===== config.mk =====
export PLATFORM = ihp-sg13g2
export DESIGN_NAME = job_controller_flat
export DESIGN_NICKNAME = d
export VERILOG_FILES = /design/src/rtl/job_controller_pkg.sv /design/src/rtl/job_controller_if.sv /design/src/rtl/job_controller_delay_line.sv /design/src/rtl/job_controller.sv /design/src/flat_wrapper.sv
export SDC_FILE = /design/constraint.sdc
export NUM_CORES = 1
export LEC_CHECK = 0
export BUFFER_PORTS_ARGS = -buffer_cell sg13g2_buf_2
export CAP_MARGIN = 40
export CORE_UTILIZATION = 45
export CTS_CLUSTER_SIZE = 7
export DETAILED_ROUTE_END_ITERATION = 7
export PLACE_DENSITY = 0.74
export REMOVE_ABC_BUFFERS = 1
export SLEW_MARGIN = 20
export SYNTH_ARGS = -nofsm -noshare
export SYNTH_HDL_FRONTEND = slang
export SYNTH_SLANG_ARGS = --single-unit

===== constraint.sdc =====
create_clock -name clock -period 1.3 [get_ports clock]
set_input_delay 0.13 -clock clock [delete_from_list [all_inputs] [get_ports clock]]
set_output_delay 0.13 -clock clock [all_outputs]
set_load 0.01 [all_outputs]

===== src/rtl/job_controller_pkg.sv =====
// Shared types and constants for the CAPI PSL job-interface controller.
package job_controller_pkg;

  // Job command codes recognised on the PSL job interface.
  typedef enum logic [7:0] {
    CMD_RESET = 8'h80,
    CMD_START = 8'h90
  } job_command_e;

  // Controller job state.
  typedef enum logic [1:0] {
    ST_IDLE       = 2'd0,
    ST_RUNNING    = 2'd1,
    ST_COMPLETING = 2'd2
  } job_state_e;

  // Error code reported when the running-job watchdog expires.
  localparam logic [63:0] ERR_TIMEOUT = 64'h1;

  // Width of the watchdog cycle counter.
  localparam int WD_WIDTH = 32;

endpackage : job_controller_pkg


===== src/rtl/job_controller_if.sv =====
// Job/core handshake bundle between the PSL job interface, the
// controller and the AFU core.
interface job_controller_if #(
  parameter int ERROR_WIDTH = 64
);
  // PSL job interface
  logic                   job_valid;
  logic [7:0]             job_command;
  logic [63:0]            job_address;
  logic                   job_running;
  logic                   job_done;
  logic [ERROR_WIDTH-1:0] job_error;
  logic                   job_cack;
  logic                   job_yield;
  logic                   timebase_request;
  // AFU core side
  logic                   core_start;
  logic                   core_reset;
  logic [63:0]            core_wed;
  logic                   core_done;
  logic [ERROR_WIDTH-1:0] core_error;

  // Controller view
  modport slave (
    input  job_valid, job_command, job_address, core_done, core_error,
    output job_running, job_done, job_error, job_cack, job_yield,
           timebase_request, core_start, core_reset, core_wed
  );

  // Host/core (environment) view
  modport master (
    output job_valid, job_command, job_address, core_done, core_error,
    input  job_running, job_done, job_error, job_cack, job_yield,
           timebase_request, core_start, core_reset, core_wed
  );

endinterface : job_controller_if


===== src/rtl/job_controller_delay_line.sv =====
// Fixed-depth shift register carrying the completion token.
// flush_i discards everything already in flight while the entry stage
// still captures din_i, so a new token can replace pending ones.
module delay_line #(
  parameter int DEPTH = 1,
  parameter int WIDTH = 1
) (
  input  logic             clk_i,
  input  logic             clr_ni,
  input  logic             flush_i,
  input  logic [WIDTH-1:0] din_i,
  output logic [WIDTH-1:0] dout_o
);

  logic [WIDTH-1:0] stage_q [DEPTH];

  // Shift the token one stage per cycle; synchronous clear empties the line.
  always_ff @(posedge clk_i) begin
    if (!clr_ni) begin
      for (int i = 0; i < DEPTH; i++) begin
        stage_q[i] <= '0;
      end
    end else begin
      stage_q[0] <= din_i;
      for (int i = 1; i < DEPTH; i++) begin
        stage_q[i] <= flush_i ? '0 : stage_q[i-1];
      end
    end
  end

  assign dout_o = stage_q[DEPTH-1];

endmodule : delay_line


===== src/rtl/job_controller.sv =====
// CAPI PSL job-interface controller: decodes RESET/START, tracks the job
// state, hands the WED to the core and reports completion through a
// delayed one-cycle done pulse with an error code.
module job_controller
  import job_controller_pkg::*;
#(
  parameter int DONE_DELAY     = 1,
  parameter int TIMEOUT_CYCLES = 0,
  parameter int ERROR_WIDTH    = 64
) (
  input  logic             clock,
  input  logic             reset_n,
  job_controller_if.slave  bus
);

  localparam int TOK_W = ERROR_WIDTH + 1;
  localparam bit WD_EN = (TIMEOUT_CYCLES != 0);
  localparam logic [WD_WIDTH-1:0] WD_LIMIT =
    WD_EN ? WD_WIDTH'(TIMEOUT_CYCLES - 1) : {WD_WIDTH{1'b0}};
  localparam logic [ERROR_WIDTH-1:0] ERR_TIMEOUT_W = ERROR_WIDTH'(ERR_TIMEOUT);

  job_state_e             state_q, state_d;
  logic                   job_running_q, job_running_d;
  logic                   job_done_q, job_done_d;
  logic [ERROR_WIDTH-1:0] job_error_q, job_error_d;
  logic                   core_start_q, core_start_d;
  logic                   core_reset_q, core_reset_d;
  logic [63:0]            core_wed_q, core_wed_d;
  logic [WD_WIDTH-1:0]    wd_q, wd_d;

  logic                   cmd_reset_s;
  logic                   cmd_start_s;
  logic                   wd_expire_s;
  logic                   tok_valid_s;
  logic [ERROR_WIDTH-1:0] tok_error_s;
  logic                   flush_s;
  logic [TOK_W-1:0]       dly_out_s;
  logic                   emit_valid_s;
  logic [ERROR_WIDTH-1:0] emit_error_s;

  assign cmd_reset_s  = bus.job_valid && (bus.job_command == CMD_RESET);
  assign cmd_start_s  = bus.job_valid && (bus.job_command == CMD_START);
  assign wd_expire_s  = WD_EN && (wd_q == WD_LIMIT);
  assign emit_valid_s = dly_out_s[TOK_W-1];
  assign emit_error_s = dly_out_s[ERROR_WIDTH-1:0];

  // Completion token travels DONE_DELAY stages before becoming job_done.
  delay_line #(
    .DEPTH (DONE_DELAY),
    .WIDTH (TOK_W)
  ) u_delay_line (
    .clk_i   (clock),
    .clr_ni  (reset_n),
    .flush_i (flush_s),
    .din_i   ({tok_valid_s, tok_error_s}),
    .dout_o  (dly_out_s)
  );

  // State and output registers, synchronously cleared by reset_n.
  always_ff @(posedge clock) begin
    if (!reset_n) begin
      state_q       <= ST_IDLE;
      job_running_q <= 1'b0;
      job_done_q    <= 1'b0;
      job_error_q   <= '0;
      core_start_q  <= 1'b0;
      core_reset_q  <= 1'b0;
      core_wed_q    <= 64'h0;
      wd_q          <= '0;
    end else begin
      state_q       <= state_d;
      job_running_q <= job_running_d;
      job_done_q    <= job_done_d;
      job_error_q   <= job_error_d;
      core_start_q  <= core_start_d;
      core_reset_q  <= core_reset_d;
      core_wed_q    <= core_wed_d;
      wd_q          <= wd_d;
    end
  end

  // Next-state logic: RESET beats core_done, core_done beats the watchdog.
  always_comb begin
    state_d       = state_q;
    job_running_d = job_running_q;
    job_done_d    = 1'b0;
    job_error_d   = '0;
    core_start_d  = 1'b0;
    core_reset_d  = 1'b0;
    core_wed_d    = core_wed_q;
    wd_d          = wd_q;
    tok_valid_s   = 1'b0;
    tok_error_s   = '0;
    flush_s       = 1'b0;

    if (cmd_reset_s) begin
      // Replace any pending completion with an error-free one.
      core_reset_d  = 1'b1;
      job_running_d = 1'b0;
      state_d       = ST_COMPLETING;
      tok_valid_s   = 1'b1;
      tok_error_s   = '0;
      flush_s       = 1'b1;
    end else begin
      job_done_d  = emit_valid_s;
      job_error_d = emit_valid_s ? emit_error_s : '0;
      case (state_q)
        ST_IDLE: begin
          if (cmd_start_s) begin
            core_start_d  = 1'b1;
            job_running_d = 1'b1;
            core_wed_d    = bus.job_address;
            wd_d          = '0;
            state_d       = ST_RUNNING;
          end else begin
            state_d = ST_IDLE;
          end
        end
        ST_RUNNING: begin
          if (bus.core_done) begin
            job_running_d = 1'b0;
            tok_valid_s   = 1'b1;
            tok_error_s   = bus.core_error;
            state_d       = ST_COMPLETING;
          end else if (wd_expire_s) begin
            job_running_d = 1'b0;
            tok_valid_s   = 1'b1;
            tok_error_s   = ERR_TIMEOUT_W;
            state_d       = ST_COMPLETING;
          end else begin
            wd_d = wd_q + WD_WIDTH'(1);
          end
        end
        ST_COMPLETING: begin
          // Leave only after the done pulse, so a START alongside it is ignored.
          if (job_done_q) begin
            state_d = ST_IDLE;
          end else begin
            state_d = ST_COMPLETING;
          end
        end
        default: begin
          state_d       = ST_IDLE;
          job_running_d = 1'b0;
        end
      endcase
    end
  end

  assign bus.job_running      = job_running_q;
  assign bus.job_done         = job_done_q;
  assign bus.job_error        = job_error_q;
  assign bus.core_start       = core_start_q;
  assign bus.core_reset       = core_reset_q;
  assign bus.core_wed         = core_wed_q;
  assign bus.job_cack         = 1'b0;
  assign bus.job_yield        = 1'b0;
  assign bus.timebase_request = 1'b0;

endmodule : job_controller


===== src/flat_wrapper.sv =====
// flat-port wrapper written by rule: the top's interface ports become plain ports
module job_controller_flat import job_controller_pkg::*;
#(
  parameter int DONE_DELAY     = 1,
  parameter int TIMEOUT_CYCLES = 0,
  parameter int ERROR_WIDTH    = 64
)
  (clock, reset_n, bus_job_valid, bus_job_command, bus_job_address, bus_core_done, bus_core_error, bus_job_running, bus_job_done, bus_job_error, bus_job_cack, bus_job_yield, bus_timebase_request, bus_core_start, bus_core_reset, bus_core_wed);
  job_controller_if #(.ERROR_WIDTH(ERROR_WIDTH)) bus_i ();
  input  logic clock;
  input  logic reset_n;
  input wire logic [$bits(bus_i.job_valid)-1:0] bus_job_valid;
  input wire logic [$bits(bus_i.job_command)-1:0] bus_job_command;
  input wire logic [$bits(bus_i.job_address)-1:0] bus_job_address;
  input wire logic [$bits(bus_i.core_done)-1:0] bus_core_done;
  input wire logic [$bits(bus_i.core_error)-1:0] bus_core_error;
  output wire logic [$bits(bus_i.job_running)-1:0] bus_job_running;
  output wire logic [$bits(bus_i.job_done)-1:0] bus_job_done;
  output wire logic [$bits(bus_i.job_error)-1:0] bus_job_error;
  output wire logic [$bits(bus_i.job_cack)-1:0] bus_job_cack;
  output wire logic [$bits(bus_i.job_yield)-1:0] bus_job_yield;
  output wire logic [$bits(bus_i.timebase_request)-1:0] bus_timebase_request;
  output wire logic [$bits(bus_i.core_start)-1:0] bus_core_start;
  output wire logic [$bits(bus_i.core_reset)-1:0] bus_core_reset;
  output wire logic [$bits(bus_i.core_wed)-1:0] bus_core_wed;
  assign bus_i.job_valid = bus_job_valid;
  assign bus_i.job_command = bus_job_command;
  assign bus_i.job_address = bus_job_address;
  assign bus_i.core_done = bus_core_done;
  assign bus_i.core_error = bus_core_error;
  assign bus_job_running = bus_i.job_running;
  assign bus_job_done = bus_i.job_done;
  assign bus_job_error = bus_i.job_error;
  assign bus_job_cack = bus_i.job_cack;
  assign bus_job_yield = bus_i.job_yield;
  assign bus_timebase_request = bus_i.timebase_request;
  assign bus_core_start = bus_i.core_start;
  assign bus_core_reset = bus_i.core_reset;
  assign bus_core_wed = bus_i.core_wed;
  job_controller #(.DONE_DELAY(DONE_DELAY), .TIMEOUT_CYCLES(TIMEOUT_CYCLES), .ERROR_WIDTH(ERROR_WIDTH)) u_core (.clock(clock), .reset_n(reset_n), .bus(bus_i));
endmodule

==> flow_metrics.env, run 1 <==
export IMPL_relSlewSlack_pct=88.20
export IMPL_fp_dieArea_um2=44490
export IMPL_place_hpwl_um=21670
export IMPL_path_cells="nor2b_2, nand3_1, a21oi_1, buf_4, buf_2, buf_1, and2_1"
export IMPL_synth_area_um2=13930
export IMPL_finalWirelength_um=29660
export IMPL_finalCritPeriodShare_pct=88.33
export IMPL_tritoncts="done"
export IMPL_pre_cts_slack_ns=0.04076
export IMPL_grt_pass1_vias=5727
export IMPL_wl_metal3_um=10870
export IMPL_rows=46
export IMPL_ioPinCount=275
export IMPL_cts_clk_slew_worst_paths_ns=0.03
export IMPL_cts_max_level=5
export IMPL_worstMarginPinSlew_ns=0.2959
export IMPL_grt_use_total_pct=8.763
export IMPL_cp_arrival_ns=1.40
export IMPL_violations="fanout limit"
export IMPL_synth_distinct_cells=23
export IMPL_drt_pre_antenna_iters=4
export IMPL_grt_max_degree=17
export IMPL_grt_pass1_wl_um=43350
export IMPL_status="complete, but fails checks"
export IMPL_synth_cells=589
export IMPL_clk_latency_ns=0.37
export IMPL_final_setup_viol_count=0
export IMPL_critPathSlowestCell="dfrbpq_1"
export IMPL_endpoint_kind="flop"
export IMPL_vias=5550
export IMPL_gp_congestion=0.5550
export IMPL_rsz0062_at_grt="no"
export IMPL_core_area_um2=30460
export IMPL_gr_total_overflow=0
export IMPL_hp_start="reset_n"
export IMPL_clockBufferDepth=3
export IMPL_n_fill_cell=1314
export IMPL_setup_ws_ns=0.1517
export IMPL_start_util_pct=45.72
export IMPL_p_leak_nw=766.6
export IMPL_nWellTaps=0
export IMPL_min_path_type="in2reg"
export IMPL_min_to="u_core.state_q[1]"
export IMPL_highest_signal_layer="Metal4"
export IMPL_worst_path_buf_inv=3
export IMPL_cts_buffers_inserted=49
export IMPL_ys_warn_count=1
export IMPL_cp_max_fo=8
export IMPL_reg2reg_slack_ns=0.15
export IMPL_routed_wl_metal4_um=510
export IMPL_reg2reg_depth=7
export IMPL_multi_input_area_um2=3739
export IMPL_initialDrtViolationCount=234
export IMPL_path_delay_family="buffers and inverters"
export IMPL_wl_metal2_um=18290
export IMPL_power_density_nw_per_um2=675.8
export IMPL_post_route_drc_count=0
export IMPL_viasPerCell=4.490
export IMPL_ant_nets=0
export IMPL_slew_violations=0
export IMPL_fp_dieH_um=210.9
export IMPL_worst_path_largest_cell_delay_ns=0.22
export IMPL_r2r_end="u_core.u_delay_line.stage_q[0][7]"
export IMPL_final_nets=1371
export IMPL_r2r_start="u_core.state_q[1]"
export IMPL_worst_clock_skew_ns=0.005754
export IMPL_diodes=0
export IMPL_synth_area_per_cell_um2=23.65
export IMPL_ys_seq_area_share_pct=69.99
export IMPL_final_cell_mix="buf_2, and2_1, dfrbpq_1, tiehi, dlygate4sd3_1"
export IMPL_synthToLayoutAreaGrowth_pct=52.05
export IMPL_tns_ns=0
export IMPL_crit_type="reg2reg"
export IMPL_cp_depth=7
export IMPL_clockRootBuffer="buf_8"
export IMPL_numPortBuffers=271
export IMPL_ir_drop_v=0.01010
export IMPL_drv_fanout=1
export IMPL_start_kind="flop"
export IMPL_holdPathStages=2
export IMPL_final_area_um2=21180
export IMPL_finalHoldViolations=0
export IMPL_layout_commonest_cell="buf_2"
export IMPL_max_cap_violations=0
export IMPL_fin_crit_ns=1.148
export IMPL_max_freq_ghz=0.8709
export IMPL_antenna_found_initial=0
export IMPL_die_w_um=210.9
export IMPL_clock_sinks=199
export IMPL_critPathRequiredTime_ns=1.55
export IMPL_utilization_pct=69.52
export IMPL_drive_gt1_share_pct=27.91
export IMPL_dpl_cell_area_um2=18040
export IMPL_ys_ff_latch=199
export IMPL_wire_per_inst_um=24.00
export IMPL_seqCellArea_um2=9749
-- state kept, by name, summed over array words and instances, names as in the netlist --
name,flops
u_core.bus.core_reset,1
u_core.bus.job_error,64
u_core.u_delay_line.stage_q,65
u_core.bus.job_running,1
u_core.state_q,2
u_core.bus.core_start,1
u_core.bus.core_wed,64
u_core.bus.job_done,1
-- worst max-delay path by stage --
stage / startpoint / to
global placement: bus_job_valid / u_core.bus.core_wed[27]
detailed placement: bus_job_valid / u_core.bus.core_wed[36]
CTS: u_core.state_q[1] / u_core.u_delay_line.stage_q[0][54]
global route: u_core.state_q[1] / u_core.u_delay_line.stage_q[0][7]
finish: u_core.state_q[1] / u_core.u_delay_line.stage_q[0][7]
floorplan: bus_job_valid / u_core.bus.core_wed[0]
-- synthesized netlist by cell type, drive strengths merged --
library cell	number	area, µm²
a21oi	4	36.29
a221oi	1	14.52
and2	256	2322
and3	1	12.70
and4	1	14.52
buf	40	413.7
dfrbpq	199	9749
inv	3	16.33
mux2	64	1161
nand2	3	21.77
nand2b	1	9.072
nand3	2	18.14
nand4	1	10.89
nor2	2	14.52
nor2b	4	36.29
nor3	1	9.072
nor4	1	21.77
o21ai	2	18.14
or4	1	14.52
tiehi	1	7.258
tielo	1	7.258
-- worst reg2reg max path: stages, from the launching register on --
cell      delay [ns]
dfrbpq_1        0.22
nor2b_2         0.09
nand3_1         0.12
a21oi_1         0.10
buf_4           0.14
buf_2           0.12
buf_1           0.11
and2_1          0.12
-- kinds of logic (layout without fill, tap and decap cells) --
| logic type | Yosys count | count (layout) | share of synthesized area [%] |
|---|---|---|---|
| other cells | 2 | 202 | 0.1042 |
| flops | 199 | 199 | 69.99 |
| buf+inv | 43 | 490 | 3.087 |
| compound gates | 7 | 7 | 0.4950 |
| mux | 64 | 64 | 8.337 |
| simple gates | 274 | 274 | 17.99 |
-- layout make-up --
type | count | share of cell area (%)
tie cells | 202 | 6.922
multi-input cells | 345 | 17.66
flip-flops and latches | 199 | 46.03
clock buffers | 49 | 7.102
clock inverters | 7 | 0.1799
inverters | 3 | 0.07710
repair buffers | 431 | 22.03
-- per-layer routing --
layer / vias to the layer above / GRT usage (%)
Metal5: - / 0
Metal4: 0 / 0
Metal3: 66 / 11.70
Metal2: 2371 / 24.85
Metal1: 3113 / -
-- power by group --
| part | switching, mW | internal [mW] |
|---|---|---|
| logic | 0.202 | 0.311 |
| registers | 0.000986 | 8.29 |
| clock network | 1.84 | 3.67 |
-- repair_timing --
| item | 4_1_cts | 5_1_grt |
|---|---|---|
| endpoints found under the hold margin | 77 | 21 |
| setup buffers | 0 | 0 |
| setup endpoints to repair | 0 | 29 |
| hold buffers | 76 | 21 |
| gates resized for setup | 0 | 4 |
-- through the flow --
step	power (mW)	std cells	hold WS, ns
after floorplan	8.481	749	0.2165
after global placement	8.675	1083	0.2446
after detailed placement	8.677	1083	0.2457
after CTS	14.34	1215	0.00004044
after global routing	14.69	1236	-0.005164
final	14.31	1236	0.006617
Power figures use the tool's default switching activity.
==> run 2, diff against run 1 <==
--- a/config.mk
+++ b/config.mk
@@ -10,7 +10,7 @@
 export CORE_UTILIZATION = 45
 export CTS_CLUSTER_SIZE = 7
 export DETAILED_ROUTE_END_ITERATION = 7
-export PLACE_DENSITY = 0.74
+export PLACE_DENSITY = 0.77
 export REMOVE_ABC_BUFFERS = 1
 export SLEW_MARGIN = 20
 export SYNTH_ARGS = -nofsm -noshare
==> constraint.sdc (replaced) <==
create_clock -name clock -period 0.98 [get_ports clock]
set_input_delay 0.098 -clock clock [delete_from_list [all_inputs] [get_ports clock]]
set_output_delay 0.098 -clock clock [all_outputs]
set_load 0.01 [all_outputs]
==> run 2 against run 1 <==
Against the previous run: critical endpoint is now u_core.bus.core_wed[28]; first-iteration DRC count down 5.1%; routed wire length up 8.5%; core utilization up 4.8 points; sequential share of layout area down 3.0 points; via count up 7.9%; clock skew up 0.0014 ns; global-route usage up 0.73 points; largest cell class unchanged; fmax up 8.5%; non-clock buffer count up 69; register-to-register slack worse by 0.23 ns; the flow finishes with violations (fanout limit, setup timing); design area up 7.0%; die area unchanged.
==> flow_metrics.env, run 2 (synthesis results as in run 1) <==
export IMPL_ir_drop_v=0.01399
export IMPL_fin_crit_ns=1.059
export IMPL_violations="fanout limit, setup timing"
export IMPL_clk_latency_ns=0.37
export IMPL_tritoncts="done"
export IMPL_layout_commonest_cell="buf_2"
export IMPL_final_nets=1440
export IMPL_fp_dieH_um=210.9
export IMPL_start_kind="flop"
export IMPL_critPathRequiredTime_ns=1.23
export IMPL_gp_congestion=0.5523
export IMPL_gr_total_overflow=0
export IMPL_final_area_um2=22660
export IMPL_place_hpwl_um=22630
export IMPL_status="complete, but fails checks"
export IMPL_cp_max_fo=6
export IMPL_holdPathStages=4
export IMPL_die_w_um=210.9
export IMPL_max_freq_ghz=0.9445
export IMPL_crit_type="reg2reg"
export IMPL_final_setup_viol_count=101
export IMPL_wl_metal3_um=11490
export IMPL_ioPinCount=275
export IMPL_dpl_cell_area_um2=18420
export IMPL_numPortBuffers=271
export IMPL_n_fill_cell=1150
export IMPL_cp_arrival_ns=1.31
export IMPL_finalHoldViolations=0
export IMPL_rsz0062_at_grt="yes"
export IMPL_nWellTaps=0
export IMPL_grt_use_total_pct=9.489
export IMPL_antenna_found_initial=0
export IMPL_placedCellCount=1101
export IMPL_routed_wl_metal4_um=1208
export IMPL_drive_gt1_share_pct=29.43
export IMPL_initialDrtViolationCount=222
export IMPL_finalWirelength_um=32200
export IMPL_wire_per_inst_um=24.67
export IMPL_worstMarginPinSlew_ns=0.1763
export IMPL_relSlewSlack_pct=92.97
export IMPL_critPathSlowestCell="dfrbpq_2"
export IMPL_grt_pass1_vias=6292
export IMPL_min_path_type="in2reg"
export IMPL_slew_violations=0
export IMPL_synthToLayoutAreaGrowth_pct=62.65
export IMPL_vias=5987
export IMPL_clock_sinks=199
export IMPL_worst_path_buf_inv=4
export IMPL_p_leak_nw=729.4
export IMPL_worst_clock_skew_ns=0.007160
export IMPL_start_util_pct=45.72
export IMPL_worst_path_largest_cell_delay_ns=0.19
export IMPL_setup_ws_ns=-0.07873
export IMPL_clockRootBuffer="buf_8"
export IMPL_fp_dieArea_um2=44490
export IMPL_cts_clk_slew_worst_paths_ns=0.03
export IMPL_rows=46
export IMPL_cts_buffers_inserted=49
export IMPL_viasPerCell=4.588
export IMPL_finalCritPeriodShare_pct=108.0
export IMPL_power_density_nw_per_um2=842.9
export IMPL_max_cap_violations=0
export IMPL_ant_nets=0
export IMPL_endpoint_kind="flop"
export IMPL_grt_pass1_wl_um=47330
export IMPL_drt_pre_antenna_iters=4
export IMPL_cts_max_level=5
export IMPL_post_route_drc_count=0
export IMPL_clockBufferDepth=3
export IMPL_largest_reg_flops=65
export IMPL_reg2reg_depth=6
export IMPL_drv_fanout=1
export IMPL_core_area_um2=30460
export IMPL_wl_metal2_um=19500
export IMPL_power_total_mw=19.10
export IMPL_fin_cells=1305
export IMPL_crit_top_cell="buf_8"
export IMPL_path_delay_family="buffers and inverters"
export IMPL_path_cells="buf_8, nor4_2, buf_8, buf_16, buf_1, mux2_1"
export IMPL_diodes=0
export IMPL_largest_register="u_core.u_delay_line.stage_q"
export IMPL_cp_depth=6
export IMPL_grt_max_degree=17
export IMPL_final_cell_mix="buf_2, and2_1, tiehi, dfrbpq_1, dlygate4sd3_1"
[run 2: cell count changes in the layout (fill, tap and decap cells not counted), sizes merged]
cell	change
dlygate4sd3	+32
buf	+37
[run 2: cell type report]
| type | count | area (µm²) | area share, % |
|---|---|---|---|
| timing repair buffer | 500 | 6134 | 27.08 |
| tie | 202 | 1466 | 6.471 |
| clock inverter | 7 | 38.10 | 0.1682 |
| multi-input combinational | 345 | 3747 | 16.54 |
| clock buffer | 49 | 1504 | 6.639 |
| inverter | 3 | 16.33 | 0.07207 |
| sequential | 199 | 9751 | 43.04 |
[run 2: per-stage QoR]
step                      hold slack [ns]  setup TNS, ns  setup WS (ns)  utilization [%]
after floorplan                    0.1845        -232.59         -2.005                -
after global placement             0.2446         -29.97        -0.2519            60.41
after detailed placement           0.2457         -36.34        -0.3071            60.46
after CTS                       0.0003245         -3.969       -0.06276            73.56
after global routing             0.008321         -10.19        -0.1298            74.37
final                             0.01539         -3.745       -0.07873            74.37
[run 2: path summary, 6_finish.rpt]
kind	from	end	slack, ns
setup / recovery	u_core.state_q[1]	u_core.bus.core_wed[28]	-0.08
hold / removal	bus_core_done	u_core.u_delay_line.stage_q[0][64]	0.02
setup reg to reg	u_core.state_q[1]	u_core.bus.core_wed[28]	-0.08
hold reg to reg	u_core.u_delay_line.stage_q[0][11]	u_core.bus.job_error[11]	0.25
[run 2: routing by layer]
layer / GRT usage, % / vias to the layer above / part of all wire, %
Metal5: 0 / - / 0
Metal4: 0.4779 / 0 / 3.8
Metal3: 12.33 / 130 / 36
Metal2: 26.88 / 2601 / 61
Metal1: - / 3256 / -
[run 2: report_power, final]
group          internal, mW  switching, mW  total (mW)
Sequential             11.0        0.00130        11.0
Clock                  4.86           2.42        7.29
Combinational         0.509          0.298       0.808
Total                  16.4           2.72        19.1
[run 2: repair_timing]
action                     in CTS  in global routing
hold buffers                  127                  2
resized for setup              27                 15
pin swaps                       2                  1
setup endpoints to repair     144                134
hold endpoints to repair      127                  2
setup buffers                   9                 10
[run 2: worst register-to-register path, stage by stage (launching register included)]
cell and delay (ns):
dfrbpq_2 0.19, buf_8 0.08, nor4_2 0.18, buf_8 0.16, buf_16 0.10, buf_1 0.08
mux2_1 0.16
==> run 3, diff against run 2 <==
--- a/config.mk
+++ b/config.mk
@@ -10,9 +10,10 @@
 export CORE_UTILIZATION = 45
 export CTS_CLUSTER_SIZE = 7
 export DETAILED_ROUTE_END_ITERATION = 7
-export PLACE_DENSITY = 0.77
+export PLACE_DENSITY = 0.76
 export REMOVE_ABC_BUFFERS = 1
-export SLEW_MARGIN = 20
+export SLEW_MARGIN = 10
 export SYNTH_ARGS = -nofsm -noshare
 export SYNTH_HDL_FRONTEND = slang
+export SYNTH_HIERARCHICAL = 1
 export SYNTH_SLANG_ARGS = --single-unit
==> run 3 against run 2 <==
Against the previous run: the run still ends with fanout limit, setup timing unresolved; clock power about the same; sequential share of layout area down 1.3 points; sequential power about the same.
==> flow_metrics.env, run 3 <==
export IMPL_status="complete, but fails checks"
export IMPL_violations="fanout limit, setup timing"
export IMPL_viasPerCell=4.629
export IMPL_crit_type="reg2reg"
export IMPL_holdPathStages=3
export IMPL_cp_arrival_ns=1.35
export IMPL_clock_power_share_pct=38.1
export IMPL_clockBufferDepth=3
export IMPL_initialDrtViolationCount=289
export IMPL_fp_dieH_um=216.7
export IMPL_p_switching_mw=2.749
export IMPL_ys_warn_count=5
export IMPL_finalWirelength_um=34520
export IMPL_ioPinCount=275
export IMPL_finalHoldViolations=0
export IMPL_grt_use_total_pct=9.604
export IMPL_start_kind="flop"
export IMPL_min_to="u_core/bus.core_wed[43]"
export IMPL_grtUsagemetal2_pct=24.07
export IMPL_clock_sinks=199
export IMPL_power_density_nw_per_um2=817.9
export IMPL_core_area_um2=32150
export IMPL_start_util_pct=46.21
export IMPL_grt_util_metal3_pct=15.06
export IMPL_reg2reg_depth=8
export IMPL_gr_total_overflow=0
export IMPL_hp_start="bus_job_address[43]"
export IMPL_grt_pass1_vias=6788
export IMPL_fp_dieArea_um2=46960
export IMPL_crit_top_cell="and2_1"
export IMPL_layout_commonest_cell="and2_1"
export IMPL_cts_clk_slew_worst_paths_ns=0.03
export IMPL_vias=6319
export IMPL_worst_clock_skew_ns=0.02181
export IMPL_utilization_pct=72.70
export IMPL_synthToLayoutAreaGrowth_pct=57.33
export IMPL_max_cap_violations=0
export IMPL_n_fill_cell=1221
export IMPL_synth_area_um2=14860
export IMPL_wire_per_inst_um=25.29
export IMPL_grt_max_degree=17
export IMPL_largest_reg_flops=65
export IMPL_ys_seq_area_share_pct=65.62
export IMPL_synth_area_per_cell_um2=22.54
export IMPL_drt_pre_antenna_iters=4
export IMPL_wl_metal2_um=18680
export IMPL_pwr_share_comb_pct=4.3
export IMPL_synth_top_area_share_pct=65.62
export IMPL_cts_max_level=5
export IMPL_reg2reg_slack_ns=-0.11
export IMPL_r2r_start="u_core/state_q[0]"
export IMPL_ant_nets=0
export IMPL_pwr_share_seq_pct=57.5
export IMPL_routed_wl_metal4_um=744
export IMPL_cp_max_fo=4
export IMPL_ys_ff_latch=199
export IMPL_critPathRequiredTime_ns=1.24
export IMPL_die_w_um=216.7
export IMPL_tritoncts="done"
export IMPL_synth_main_ff_cell="dfrbpq_1"
export IMPL_largest_register="u_core/u_delay_line/stage_q"
export IMPL_finalCritPeriodShare_pct=111.5
export IMPL_placedCellCount=1174
export IMPL_yosys_top_cells_count="and2_1, dfrbpq_1, mux2_1"
export IMPL_clockRootBuffer="buf_8"
export IMPL_max_freq_ghz=0.9155
export IMPL_top_usage_layer="Metal2"
export IMPL_grt_metal4_usage_pct=0.2792
export IMPL_intPower_mw=16.37
export IMPL_gp_congestion=0.6099
export IMPL_final_cell_mix="and2_1, buf_2, tiehi, dfrbpq_1, dlygate4sd3_1"
export IMPL_worst_path_largest_cell_delay_ns=0.19
export IMPL_synth_largest_area_cell="dfrbpq_1"
export IMPL_critPathSlowestCell="dfrbpq_2"
export IMPL_synthTopCellsByArea="dfrbpq_1, and2_1, mux2_1"
export IMPL_diodes=0
export IMPL_swShare_pct=14.38
export IMPL_power_total_mw=19.12
export IMPL_rsz0062_at_grt="yes"
export IMPL_cts_buffers_inserted=49
export IMPL_wl_metal3_um=15100
export IMPL_antenna_found_initial=0
export IMPL_worstMarginPinSlew_ns=0.2093
export IMPL_synth_most_common_cell="and2_1"
export IMPL_clk_latency_ns=0.38
export IMPL_rows=47
export IMPL_endpoint_kind="flop"
export IMPL_min_path_type="in2reg"
export IMPL_drive_gt1_share_pct=28.13
export IMPL_final_setup_viol_count=117
export IMPL_final_nets=1500
export IMPL_slew_violations=0
export IMPL_relSlewSlack_pct=91.65
export IMPL_nWellTaps=0
export IMPL_fin_cells=1365
export IMPL_synth_distinct_cells=22
export IMPL_drv_fanout=1
export IMPL_numPortBuffers=271
export IMPL_r2r_end="u_core/u_delay_line/stage_q[0][52]"
export IMPL_synth_cells=659
export IMPL_ir_drop_v=0.01003
export IMPL_p_leak_nw=802.2
export IMPL_post_route_drc_count=0
export IMPL_fin_crit_ns=1.092
export IMPL_place_hpwl_um=23380
export IMPL_grt_pass1_wl_um=51120
export IMPL_setup_ws_ns=-0.1123
export IMPL_path_cells="nor2b_2, nand2_2, nor2_2, buf_2, buf_1, buf_8, and2_1, and2_1"
==> run 3: routing by layer <==
metal / vias to the layer above / share of wire [%]
Metal3: 109 / 44
Metal1: 3439 / -
Metal4: 0 / 2.2
Metal2: 2771 / 54
Metal5: - / 0
==> run 3: worst max-delay path by stage <==
stage	to	cells past startpoint	startpoint	slack, ns
3_3_place_gp	u_core/bus.core_wed[11]	8	bus_job_command[0]	-0.28
5_1_grt	u_core/u_delay_line/stage_q[0][52]	8	u_core/state_q[0]	-0.11
3_5_place_dp	u_core/bus.core_wed[11]	8	bus_job_command[0]	-0.28
4_1_cts	u_core/bus.core_wed[34]	7	u_core/state_q[0]	-0.04
2_1_floorplan	u_core/bus.core_wed[0]	4	bus_job_command[0]	-0.98
6_report	u_core/u_delay_line/stage_q[0][52]	8	u_core/state_q[0]	-0.11
==> run 3: power groups by stage <==
| stage | logic (mW) | registers, mW | clock network [mW] |
|---|---|---|---|
| floorplan | 0.147 | 11.1 | 0 |
| global placement | 0.465 | 11.1 | 0 |
| detailed placement | 0.468 | 11.1 | 0 |
| CTS | 0.775 | 11.0 | 7.36 |
| global route | 0.895 | 11.0 | 7.74 |
| finish | 0.830 | 11.0 | 7.29 |
==> run 3: cells by family (layout without fill, tap and decap cells) <==
kind of cell,after synthesis,in the layout,synth area share [%]
AND/OR/NAND/NOR,342,342,20.97
flip-flops,199,199,65.62
multiplexers,64,64,7.816
buffers and inverters,47,554,5.166
AO/OA/AOI/OAI,4,4,0.2809
other,3,202,0.1466
==> run 3: worst max-delay path, delay by kind of cell, from the launching register on <==
family        cells  cell delay, ns
simple gates      5            0.50
flops             1            0.19
buf+inv           3            0.30
==> run 3: layout make-up <==
class                   count  area, µm²  area share (%)
flip-flops and latches    199       9751           41.72
repair buffers            498       6281           26.87
multi-input cells         410       4333           18.54
clock buffers              49       1504           6.435
tie cells                 202       1466           6.272
clock inverters             7      38.10          0.1630
==> run 3: per-stage QoR <==
stage	setup TNS, ns	instance area, µm²	setup WS (ns)	hold WS [ns]
CTS	-0.9694	23020	-0.04125	0.001888
finish	-3.330	23370	-0.1123	0.01258
global placement	-46.00	19100	-0.2840	0.2449
global route	-6.104	23370	-0.1063	0.006317
floorplan	-162.86	15530	-0.9824	0.1845
detailed placement	-44.33	19100	-0.2801	0.2463
==> run 3: what timing repair did <==
item	4_1_cts	5_1_grt
endpoints found under the hold margin	121	3
pin swaps	8	44
setup buffers	6	7
hold buffers	121	3
gates cloned	0	0
resized for setup	31	17
endpoints found under the setup margin	122	122
